$ cat src/rtl/snake_game_ctrl_if.sv
// Snake game controller bus.
// Groups the game control inputs (start, tick, direction request), the VGA
// pixel position and the game-state outputs (cell kind under the pixel,
// apple position, score, game-over flag).
//   master: drives controls and pixel position, observes game state
//   slave : the snake_game_ctrl core
interface snake_game_ctrl_if;
  logic       start;
  logic       tick;
  logic       dir_valid;
  logic [1:0] dir_in;
  logic [9:0] vga_xpos;
  logic [9:0] vga_ypos;
  logic [1:0] cube_kind;
  logic [5:0] apple_x;
  logic [5:0] apple_y;
  logic [7:0] score;
  logic       game_over;

  modport master (
    output start, tick, dir_valid, dir_in, vga_xpos, vga_ypos,
    input  cube_kind, apple_x, apple_y, score, game_over
  );

  modport slave (
    input  start, tick, dir_valid, dir_in, vga_xpos, vga_ypos,
    output cube_kind, apple_x, apple_y, score, game_over
  );
endinterface

$ cat src/rtl/snake_game_ctrl.sv
// Snake game controller on a 40x30 grid of 16x16 px cells.
// Ports:
//   clk   - system clock, all state on rising edge
//   rst_n - asynchronous active-low reset
//   bus   - snake_game_ctrl_if.slave:
//           start/tick/dir_valid/dir_in  game controls
//           vga_xpos/vga_ypos            current pixel
//           cube_kind                    cell kind under pixel, 1 clk later
//                                        (00 none, 01 head, 10 body, 11 wall)
//           apple_x/apple_y              apple cell
//           score                        apples eaten this game
//           game_over                    high while the snake is dead
// One move per accepted tick: RUN -> STEP (next head) -> UPDATE (collision,
// shift, grow) -> RUN, or -> PLACE (pick a new apple) -> RUN, or -> DEAD.
module snake_game_ctrl #(
  parameter int MAX_LEN  = 16,
  parameter int INIT_LEN = 3
) (
  input logic             clk,
  input logic             rst_n,
  snake_game_ctrl_if.slave bus
);

  localparam int LW = $clog2(MAX_LEN + 1);

  localparam logic [1:0] DIR_UP    = 2'b00;
  localparam logic [1:0] DIR_DOWN  = 2'b01;
  localparam logic [1:0] DIR_LEFT  = 2'b10;
  localparam logic [1:0] DIR_RIGHT = 2'b11;

  localparam logic [15:0] LFSR_SEED = 16'hACE1;

  typedef enum logic [2:0] {IDLE, RUN, STEP, UPDATE, PLACE, DEAD} state_t;

  // Initial snake: head at (20,15), body trailing to the left.
  function automatic logic [11:0] init_seg(input int idx);
    if (idx < 3) return {6'(20 - idx), 6'd15};
    else         return 12'd0;
  endfunction

  // Up/down and left/right share bit 1 and differ in bit 0.
  function automatic logic is_reverse(input logic [1:0] a, input logic [1:0] b);
    return (a[1] == b[1]) && (a[0] != b[0]);
  endfunction

  state_t      state_reg;
  logic [11:0] seg_reg [MAX_LEN];
  logic [LW-1:0] len_reg;
  logic [1:0]  dir_cmt_reg;
  logic [1:0]  dir_pend_reg;
  logic [11:0] nh_reg;
  logic [15:0] lfsr_reg;
  logic [5:0]  apple_x_reg;
  logic [5:0]  apple_y_reg;
  logic [7:0]  score_reg;
  logic        game_over_reg;
  logic [1:0]  cube_kind_reg;

  // ---------------------------------------------------------------- LFSR
  logic lfsr_fb;
  assign lfsr_fb = lfsr_reg[15] ^ lfsr_reg[13] ^ lfsr_reg[12] ^ lfsr_reg[10];

  always_ff @(posedge clk or negedge rst_n) begin
    if (!rst_n) lfsr_reg <= LFSR_SEED;
    else        lfsr_reg <= {lfsr_reg[14:0], lfsr_fb};
  end

  logic [5:0] cand_x;
  logic [5:0] cand_y;
  logic       cand_ok;
  assign cand_x  = lfsr_reg[5:0];
  assign cand_y  = {1'b0, lfsr_reg[12:8]};
  assign cand_ok = (cand_x >= 6'd1) && (cand_x <= 6'd38) &&
                   (cand_y >= 6'd1) && (cand_y <= 6'd28);

  // ------------------------------------------------------ next head / hits
  logic [5:0]  head_x;
  logic [5:0]  head_y;
  logic [11:0] head_next;
  assign head_x = seg_reg[0][11:6];
  assign head_y = seg_reg[0][5:0];

  always_comb begin
    head_next = seg_reg[0];
    case (dir_cmt_reg)
      DIR_UP:    head_next = {head_x, head_y - 6'd1};
      DIR_DOWN:  head_next = {head_x, head_y + 6'd1};
      DIR_LEFT:  head_next = {head_x - 6'd1, head_y};
      default:   head_next = {head_x + 6'd1, head_y};
    endcase
  end

  logic [5:0] nh_x;
  logic [5:0] nh_y;
  logic       wall_hit;
  logic       eat_hit;
  assign nh_x     = nh_reg[11:6];
  assign nh_y     = nh_reg[5:0];
  assign wall_hit = (nh_x == 6'd0) || (nh_x == 6'd39) || (nh_y == 6'd0) || (nh_y == 6'd29);
  assign eat_hit  = (nh_reg == {apple_x_reg, apple_y_reg});

  logic [5:0] pix_x;
  logic [5:0] pix_y;
  assign pix_x = bus.vga_xpos[9:4];
  assign pix_y = bus.vga_ypos[9:4];

  // body_hit_vec: the tail cell (index len-1) vacates during the move, so it
  // is excluded from self-collision.
  logic [MAX_LEN-1:0] body_hit_vec;
  logic [MAX_LEN-1:0] pix_hit_vec;
  generate
    for (genvar gi = 0; gi < MAX_LEN; gi++) begin : g_seg_cmp
      assign body_hit_vec[gi] = (LW'(gi + 1) < len_reg) && (seg_reg[gi] == nh_reg);
      assign pix_hit_vec[gi]  = (LW'(gi) < len_reg) && (seg_reg[gi] == {pix_x, pix_y});
    end
  endgenerate

  // Pending direction is checked against the direction that will be committed
  // at the coming STEP, so two quick requests can never produce a reversal.
  logic [1:0] dir_ref;
  assign dir_ref = (state_reg == RUN && bus.tick) ? dir_pend_reg : dir_cmt_reg;

  // ------------------------------------------------------------------ FSM
  always_ff @(posedge clk or negedge rst_n) begin
    if (!rst_n) begin
      state_reg     <= IDLE;
      for (int i = 0; i < MAX_LEN; i++) seg_reg[i] <= init_seg(i);
      len_reg       <= LW'(INIT_LEN);
      dir_cmt_reg   <= DIR_RIGHT;
      dir_pend_reg  <= DIR_RIGHT;
      nh_reg        <= 12'd0;
      apple_x_reg   <= 6'd30;
      apple_y_reg   <= 6'd15;
      score_reg     <= 8'd0;
      game_over_reg <= 1'b0;
    end else begin
      if (bus.dir_valid && !is_reverse(bus.dir_in, dir_ref))
        dir_pend_reg <= bus.dir_in;

      case (state_reg)
        IDLE: begin
          if (bus.start) state_reg <= RUN;
        end
        RUN: begin
          if (bus.tick) begin
            dir_cmt_reg <= dir_pend_reg;
            state_reg   <= STEP;
          end
        end
        STEP: begin
          nh_reg    <= head_next;
          state_reg <= UPDATE;
        end
        UPDATE: begin
          if (wall_hit || (|body_hit_vec)) begin
            game_over_reg <= 1'b1;
            state_reg     <= DEAD;
          end else begin
            for (int i = 1; i < MAX_LEN; i++) seg_reg[i] <= seg_reg[i-1];
            seg_reg[0] <= nh_reg;
            if (eat_hit) begin
              if (len_reg != LW'(MAX_LEN)) len_reg <= len_reg + LW'(1);
              if (score_reg != 8'hFF)      score_reg <= score_reg + 8'd1;
              state_reg <= PLACE;
            end else begin
              state_reg <= RUN;
            end
          end
        end
        PLACE: begin
          // Apple may land on the body; only the wall ring is excluded.
          if (cand_ok) begin
            apple_x_reg <= cand_x;
            apple_y_reg <= cand_y;
            state_reg   <= RUN;
          end
        end
        DEAD: begin
          if (bus.start) begin
            for (int i = 0; i < MAX_LEN; i++) seg_reg[i] <= init_seg(i);
            len_reg       <= LW'(INIT_LEN);
            dir_cmt_reg   <= DIR_RIGHT;
            dir_pend_reg  <= DIR_RIGHT;
            apple_x_reg   <= 6'd30;
            apple_y_reg   <= 6'd15;
            score_reg     <= 8'd0;
            game_over_reg <= 1'b0;
            state_reg     <= RUN;
          end
        end
        default: state_reg <= IDLE;
      endcase
    end
  end

  // ------------------------------------------------------------- display
  always_ff @(posedge clk or negedge rst_n) begin
    if (!rst_n) begin
      cube_kind_reg <= 2'b00;
    end else if (bus.vga_xpos >= 10'd640 || bus.vga_ypos >= 10'd480) begin
      cube_kind_reg <= 2'b00;
    end else if (pix_x == 6'd0 || pix_x == 6'd39 || pix_y == 6'd0 || pix_y == 6'd29) begin
      cube_kind_reg <= 2'b11;
    end else if (pix_hit_vec[0]) begin
      cube_kind_reg <= 2'b01;
    end else if (|pix_hit_vec[MAX_LEN-1:1]) begin
      cube_kind_reg <= 2'b10;
    end else begin
      cube_kind_reg <= 2'b00;
    end
  end

  assign bus.cube_kind = cube_kind_reg;
  assign bus.apple_x   = apple_x_reg;
  assign bus.apple_y   = apple_y_reg;
  assign bus.score     = score_reg;
  assign bus.game_over = game_over_reg;

endmodule

$ cat src/flat_wrapper.sv
// flat-port wrapper written by rule: the top's interface ports become plain ports
module snake_game_ctrl_flat 
#(
  parameter int MAX_LEN  = 16,
  parameter int INIT_LEN = 3
)
  (clk, rst_n, bus_start, bus_tick, bus_dir_valid, bus_dir_in, bus_vga_xpos, bus_vga_ypos, bus_cube_kind, bus_apple_x, bus_apple_y, bus_score, bus_game_over);
  snake_game_ctrl_if bus_i ();
  input logic clk;
  input logic rst_n;
  input wire logic [$bits(bus_i.start)-1:0] bus_start;
  input wire logic [$bits(bus_i.tick)-1:0] bus_tick;
  input wire logic [$bits(bus_i.dir_valid)-1:0] bus_dir_valid;
  input wire logic [$bits(bus_i.dir_in)-1:0] bus_dir_in;
  input wire logic [$bits(bus_i.vga_xpos)-1:0] bus_vga_xpos;
  input wire logic [$bits(bus_i.vga_ypos)-1:0] bus_vga_ypos;
  output wire logic [$bits(bus_i.cube_kind)-1:0] bus_cube_kind;
  output wire logic [$bits(bus_i.apple_x)-1:0] bus_apple_x;
  output wire logic [$bits(bus_i.apple_y)-1:0] bus_apple_y;
  output wire logic [$bits(bus_i.score)-1:0] bus_score;
  output wire logic [$bits(bus_i.game_over)-1:0] bus_game_over;
  assign bus_i.start = bus_start;
  assign bus_i.tick = bus_tick;
  assign bus_i.dir_valid = bus_dir_valid;
  assign bus_i.dir_in = bus_dir_in;
  assign bus_i.vga_xpos = bus_vga_xpos;
  assign bus_i.vga_ypos = bus_vga_ypos;
  assign bus_cube_kind = bus_i.cube_kind;
  assign bus_apple_x = bus_i.apple_x;
  assign bus_apple_y = bus_i.apple_y;
  assign bus_score = bus_i.score;
  assign bus_game_over = bus_i.game_over;
  snake_game_ctrl #(.MAX_LEN(MAX_LEN), .INIT_LEN(INIT_LEN)) u_core (.clk(clk), .rst_n(rst_n), .bus(bus_i));
endmodule
$ cat config.mk
export PLATFORM = asap7
export DESIGN_NAME = snake_game_ctrl_flat
export DESIGN_NICKNAME = d
export VERILOG_FILES = /design/src/rtl/snake_game_ctrl_if.sv /design/src/rtl/snake_game_ctrl.sv /design/src/flat_wrapper.sv
export SDC_FILE = /design/constraint.sdc
export NUM_CORES = 1
export LEC_CHECK = 0
export BUFFER_PORTS_ARGS = -buffer_cell BUFx4_ASAP7_75t_R
export CAP_MARGIN = 5
export CORE_ASPECT_RATIO = 0.7
export CORE_MARGIN = 1
export CORE_UTILIZATION = 39
export CORNER = TC
export CTS_BUF_LIST = BUFx8_ASAP7_75t_R
export DETAILED_ROUTE_END_ITERATION = 12
export PLACE_DENSITY = 0.58
export SLEW_MARGIN = 20
export SYNTH_ARGS = -nofsm -noshare
export SYNTH_HDL_FRONTEND = slang
export SYNTH_SLANG_ARGS = --single-unit
export TNS_END_PERCENT = 50
$ cat constraint.sdc
# times in ps, capacitances in fF
create_clock -name clk -period 410 [get_ports clk]
set_clock_uncertainty 20 [all_clocks]
set_input_delay 41 -clock clk [delete_from_list [all_inputs] [get_ports clk]]
set_output_delay 41 -clock clk [all_outputs]
set_load 2 [all_outputs]
==> results of run 1 <==
[worst paths after layout]
check                                         from                    end  slack [ps]
max in group asynchronous                    rst_n  u_core.dir_cmt_reg[1]         242
worst min register to register  u_core.lfsr_reg[7]     u_core.lfsr_reg[8]          27
worst min-delay path                         rst_n     u_core.seg_reg[35]           3
min in group clk                         bus_start    u_core.bus.score[5]           9
worst max register to register    u_core.nh_reg[6]      u_core.len_reg[2]         -70
worst max-delay path              u_core.nh_reg[6]      u_core.len_reg[2]         -70
[kinds of logic after synthesis]
kind of cell / Yosys count / synth area share
and+or+nand+nor: 448 / 0.164
xor gates and xnor gates: 396 / 0.247
AOI/OAI and AO/OA: 312 / 0.141
DFF: 254 / 0.375
buffers and inverters: 220 / 0.0683
adders and majority gates: 5 / 0.00397
other: 2 / 0.000340
[final cells by class]
class / instances / area [um2]
fill: 3186 / 336
multi-input combinational: 1162 / 144
sequential: 254 / 96.3
timing repair buffer: 461 / 49.0
tie: 255 / 11.2
clock buffer: 34 / 5.95
tap: 198 / 5.77
inverter: 87 / 3.81
clock inverter: 18 / 0.831
[critical path, stage by stage (launching register included)]
cell and delay, ps:
DFFASRHQNx1 66, BUFx3 29, BUFx6f 23, BUFx6f 20, XOR2x2 25, OR4x1 34, OR3x1 31, OAI22x1 18
AO221x2 45, BUFx6f 23, NOR3x2 20, BUFx3 24, BUFx3 21, AO222x2 42, AO21x2 26
[power by group]
part / internal [W] / total, W / switching (W)
Sequential: 0.00101 / 0.00122 / 0.000211
Clock: 0.000288 / 0.000565 / 0.000277
Combinational: 0.00217 / 0.00387 / 0.00170
[timing repair]
item                                    CTS  global route
cloned                                   17             1
endpoints found under the setup margin  207           211
setup buffers                            24            13
pin swaps                                36            21
hold buffers                             14             0
endpoints found under the hold margin    72             0
[synthesized netlist by cell type, types with 6 or more instances]
cell type	count	area share
BUFx6f	11	0.0062
AND5x1	16	0.0073
OR2x2	6	0.0020
AND2x2	28	0.0095
DFFASRHQNx1	254	0.37
NOR2x1	11	0.0037
NAND2x1	22	0.0075
BUFx3	20	0.0068
AO21x1	37	0.013
XOR2x2	131	0.082
OAI21x1	178	0.081
AOI21x1	16	0.0073
BUFx2	78	0.022
INVx1	87	0.015
OA21x2	34	0.014
XNOR2x2	265	0.17
OR4x1	72	0.029
OR5x1	15	0.0068
AND3x1	31	0.011
AO221x1	12	0.0068
OR3x1	207	0.070
BUFx4f	11	0.0050
AND4x1	34	0.014
BUFx12f	13	0.013
[metal layers]
metal | GRT usage | wire (um) | vias to the layer above
M1 | - | - | 6611
M2 | 0.315 | 3080 | 11500
M3 | 0.206 | 3320 | 1643
M4 | 0.0413 | 1130 | 116
M5 | 0.0126 | 130 | 2
M6 | 0 | 0 | 0
M7 | 0 | 0 | -
[metrics by stage]
step                instances  total power [W]  setup TNS, ps
floorplan                1890          0.00395          -3883
global placement         2347          0.00472         -11379
detailed placement       2347          0.00474         -11812
CTS                      2454          0.00555          -9779
global route             2469          0.00582         -13290
finish                   2469          0.00566         -12184
==> impl_results.md, run 1 <==
* Run status: finished with violations
* Failing checks: setup timing
* # port buffers at 40
* Clock root cell: BUFx8
* # DRC at 0
* Maximum vdd drop at slightly below 5 mV
* Vias per inst at between 8 and 9
* Hold_ws at 2.66 ps
* CTS tree: done
* # diodes at 0
* Pins Over Slew Limit at 0
* Final worst-path cycle share at 1.17
* Maximum buffer depth of the clock tree at 3
* Row cnt at between 70 and 80
* CTS Buf Count at 30
* First-pass GRT wire length at 10.9 mm
* Fin nets at approximately 2.3k
* Wirelength per Cell at between 3 and 4 um
* Slew @ Worst Pin at 203 ps
* Setup Crit Path Kind: register to register
* Cell Pwr Density at 17,900 mW/mm2
* Post-route ant nets at 0
* Slew headroom at 0.367
* Fin area at roughly 320 um2
* First drt pass iteration count at 4
* Die Ht at roughly 23 um
* Worst Hold Class: input pin to async pin
* Post-Route Utilization at 0.485
* Endpoints failing setup at 208
* Most common cell after layout, fill and taps aside: BUFx3
* Area after DPL at approximately 300 um2
* Async SR Flop Fraction at 1.00
* Vias at about 20k
* Largest net degree at the start of global routing at 94
* Number of flip-flops in the largest register at 180
* Sequential share of the synthesized area at 0.375
* Clock Latency Late Sink at approximately 91 ps
* Critical Path Sink Type: register
* Vias in the first global route at roughly 17k
* Synth cell types at 44
* GR Overflow Total at 0
* Fin worst setup slack at -70.5 ps
* Final hold vios at 0
* Mapped Cells at 1,637
* Starting Density at 0.393
* Clock Sinks at between 200 and 300
* Syn_area_per_cell at around 0.16 um2
* R2R depth at 14
* Fin crit period at just under 500 ps
* Most frequent cells in the layout: 327 x BUFx3, 265 x XNOR2x2, 254 x DFFASRHQNx1, 254 x TIEHIx1, 206 x OR3x1
* Clock-pin slew on the worst setup and hold paths at 16 ps
* Startpoint Class: register
* Final RePlAce weighted congestion at 0.620
* Ys Warns at 1
* Crit-path max FO at 5
* All-Layer GR Usage at 0.116
* I/O Pins at 50
* Mapped Area at 257 um2
* CP required at 472 ps
* RSZ-0062 raised after global routing: yes
* Worst path arrival time at between 500 and 600 ps
* DIE WIDTH at 32.7 um
* Detailed Route WL at approximately 7.7 mm
* HPWL Detailed at around 5.3 mm
* DR iter-0 viols at about 440
* H-tree depth at 1
* Top FF cell, synth: DFFASRHQNx1
* Pre-CTS WS at -67.0 ps
* P_leak at approximately 260 nW
* Share of cells above drive strength 1 at 0.435
* Maxcap violations at 0
* Layout area overhead at 23.3%
* DIE AREA at about 770 um2
* Max Clk Rate at around 2100 MHz
* Core Box Area at ~650 um2
* Synth Register Bits at between 200 and 300
Note: power is estimated with default switching activity, not from simulation.
==> run 2: changes to the inputs <==
==> constraint.sdc (replaced) <==
# times in ps, capacitances in fF
create_clock -name clk -period 410 [get_ports clk]
set_clock_uncertainty 20 [all_clocks]
set_input_delay 61.5 -clock clk [delete_from_list [all_inputs] [get_ports clk]]
set_output_delay 61.5 -clock clk [all_outputs]
set_load 2 [all_outputs]
==> impl_results.md, run 2 (synthesis gave the netlist of run 1 again) <==
* Fin nets at 2,243 (was 2,283)
* DR iter-0 viols at 469 (was 444)
* DIE WIDTH at 32.7 um (unchanged)
* First-pass GRT wire length at 10.5 mm (was 10.9 mm)
* Clock Latency Late Sink at 91 ps (about the same)
* Fin crit period at 473 ps (was 480 ps)
* Die Ht at 23.5 um (unchanged)
* Failing checks: setup timing (unchanged)
* Endpoints failing setup at 208 (unchanged)
* Power Total at 0.00545 W (was 0.00566 W)
* GR Overflow Total at 0 (unchanged)
* # port buffers at 40 (unchanged)
* Starting Density at 0.393 (unchanged)
* HPWL Detailed at 5.30 mm (was 5.32 mm)
* # DRC at 0 (unchanged)
* P_leak at 243 nW (was 256 nW)
* Wirelength per Cell at 2.99 um (was 3.10 um)
* Setup Crit Path Kind: register to register (unchanged)
* Share of cells above drive strength 1 at 0.424 (was 0.435)
* # diodes at 0 (unchanged)
* RSZ-0062 raised after global routing: yes (unchanged)
* Crit path depth at 11 (was 14)
* Fin worst setup slack at -62.8 ps (was -70.5 ps)
* R2R Path Start: u_core.nh_reg[11] (was u_core.nh_reg[6])
* Crit-path max FO at 24 (was 5)
* FF+latch area at 96.3 um2 (unchanged)
* Number of flip-flops in the largest register at 180 (unchanged)
* Slew headroom at 0.179 (was 0.367)
* CP Cell Sequence: BUFx6f > XOR2x2 > OR4x1 > OR5x1 > OAI22x1 > AO221x2 > NOR3x2 > BUFx6f > BUFx6f > OR3x1 > OAI21x1 (was BUFx3 > BUFx6f > BUFx6f > XOR2x2 > OR4x1 > OR3x1 > OAI22x1 > AO221x2 > BUFx6f > NOR3x2 > BUFx3 > BUFx3 > AO222x2 > AO21x2)
* H-tree depth at 1 (unchanged)
* Worst Hold Class: input pin to async pin (unchanged)
* CP Launch Point: u_core.nh_reg[11] (was u_core.nh_reg[6])
* Clock Sinks at 254 (unchanged)
* Post-route ant nets at 0 (unchanged)
* Final hold vios at 0 (unchanged)
* Most common cell after layout, fill and taps aside: BUFx3 (unchanged)
* Max Clk Rate at 2120 MHz (was 2080 MHz)
* Final worst-path cycle share at 1.15 (was 1.17)
* Most frequent cells in the layout: 297 x BUFx3, 265 x XNOR2x2, 254 x DFFASRHQNx1, 254 x TIEHIx1, 206 x OR3x1 (was 327 x BUFx3, 265 x XNOR2x2, 254 x DFFASRHQNx1, 254 x TIEHIx1, 206 x OR3x1)
* DIE AREA at 767 um2 (unchanged)
* Area after DPL at 301 um2 (was 298 um2)
* Most frequent CP cell: BUFx6f
* Maximum buffer depth of the clock tree at 3 (unchanged)
* Worst setup endpoint: u_core.seg_reg[151] (was u_core.len_reg[2])
* Multi-input gate area at 143 um2 (was 144 um2)
* Maxcap violations at 0 (unchanged)
* Clock-pin slew on the worst setup and hold paths at 16 ps (about the same)
* Vias in the first global route at 16.5k (was 16.7k)
* Slew @ Worst Pin at 263 ps (was 203 ps)
* Slowest library cell on the worst path: DFFASRHQNx1 (unchanged)
* Final RePlAce weighted congestion at 0.611 (was 0.620)
* Buf/Inv on CP at 3 (was 6)
* Largest net degree at the start of global routing at 132 (was 94)
* Row cnt at 79 (unchanged)
* Worst path arrival time at 523 ps (was 542 ps)
* Vias at 19.4k (was 19.9k)
* Core Box Area at 653 um2 (unchanged)
* CTS tree: done (unchanged)
* Startpoint Class: register (unchanged)
* Fillers at 3,202 (was 3,186)
* Fin area at 310 um2 (was 317 um2)
* CTS Buf Count at 31 (was 30)
* First drt pass iteration count at 4 (unchanged)
* Largest stage delay on the critical path at 69 ps (was 66 ps)
* Maximum vdd drop at 4.47 mV (was 4.84 mV)
* Run status: finished with violations (unchanged)
* CP required at 460 ps (was 472 ps)
* Critical R2R Capture: u_core.seg_reg[151] (was u_core.len_reg[2])
* Critical Path Sink Type: register (unchanged)
* Layout area overhead at 20.6% (was 23.3%)
* R2R Setup Slk at -63 ps (was -70 ps)
* Clock root cell: BUFx8 (unchanged)
* Pins Over Slew Limit at 0 (unchanged)
* I/O Pins at 50 (unchanged)
* Cell Pwr Density at 17,600 mW/mm2 (was 17,900 mW/mm2)
* All-Layer GR Usage at 0.112 (was 0.116)
* R2R depth at 11 (was 14)
* Detailed Route WL at 7.25 mm (was 7.65 mm)
* Vias per inst at 7.98 (was 8.04)
* Crit path max-delay family: simple AND/OR/NAND/NOR gates (was buffers and inverters)
-- run 2: changes by cell type in the layout (fill, tap and decap cells not counted), sizes merged --
cell / previous run / this run
BUF: 495 / 458
INV: 105 / 100
NOR3: 5 / 4
-- run 2: per-stage QoR --
stage | util | instances | hold WS (ps) | TNS (ps) | setup WS, ps
global placement | 0.461 | 2366 | 26.9 | -9151 | -51.8
detailed placement | 0.461 | 2366 | 27.2 | -9450 | -54.3
floorplan | - | 1890 | 14.8 | -3883 | -22.9
global route | 0.475 | 2426 | 4.98 | -12080 | -69.0
finish | 0.475 | 2426 | 5.68 | -10857 | -62.8
CTS | 0.474 | 2424 | 0.816 | -9525 | -54.2
-- run 2: area by class of cell --
cell class,count,share of cell area
Multi-Input combinational cell,1161,0.462
Timing Repair Buffer,421,0.138
Inverter,87,0.0123
Clock buffer,37,0.0209
Tie cell,255,0.0360
Tap cell,198,0.0186
Clock inverter,13,0.00198
Sequential cell,254,0.311
-- run 2: what timing repair did --
item                       in CTS  in global routing
hold endpoints to repair       49                  1
pin swaps                       1                  7
gates cloned                    0                  0
setup endpoints to repair     207                211
hold buffers                    6                  1
resized for setup               9                  6
setup buffers                   2                  1
-- run 2: power breakdown --
group	total (W)	internal [W]	switching, W
Combinational	0.00365	0.00202	0.00163
Sequential	0.00121	0.00101	0.000204
Clock	0.000585	0.000310	0.000275
-- run 2: worst min path at each step --
| stage | startpoint | end |
|---|---|---|
| finish | rst_n | u_core.state_reg[1] |
| global route | rst_n | u_core.state_reg[1] |
| CTS | bus_dir_in[0] | u_core.dir_pend_reg[0] |
| detailed placement | u_core.lfsr_reg[14] | u_core.lfsr_reg[15] |
| global placement | u_core.lfsr_reg[7] | u_core.lfsr_reg[8] |
| floorplan | rst_n | u_core.bus.apple_x[1] |
-- run 2: metal layers --
metal | routed length [um] | global-route usage | vias up
M2 | 2950 | 0.304 | 11200
M7 | 0 | 0 | -
M3 | 3160 | 0.199 | 1488
M4 | 1000 | 0.0356 | 129
M5 | 129 | 0.0133 | 0
M6 | 0 | 0 | 0
M1 | - | - | 6526
-- run 2: tightest hold or removal path, stage by stage --
cell and delay (ps):
BUFx2 13, BUFx2 16, BUFx8 24, BUFx6f 31
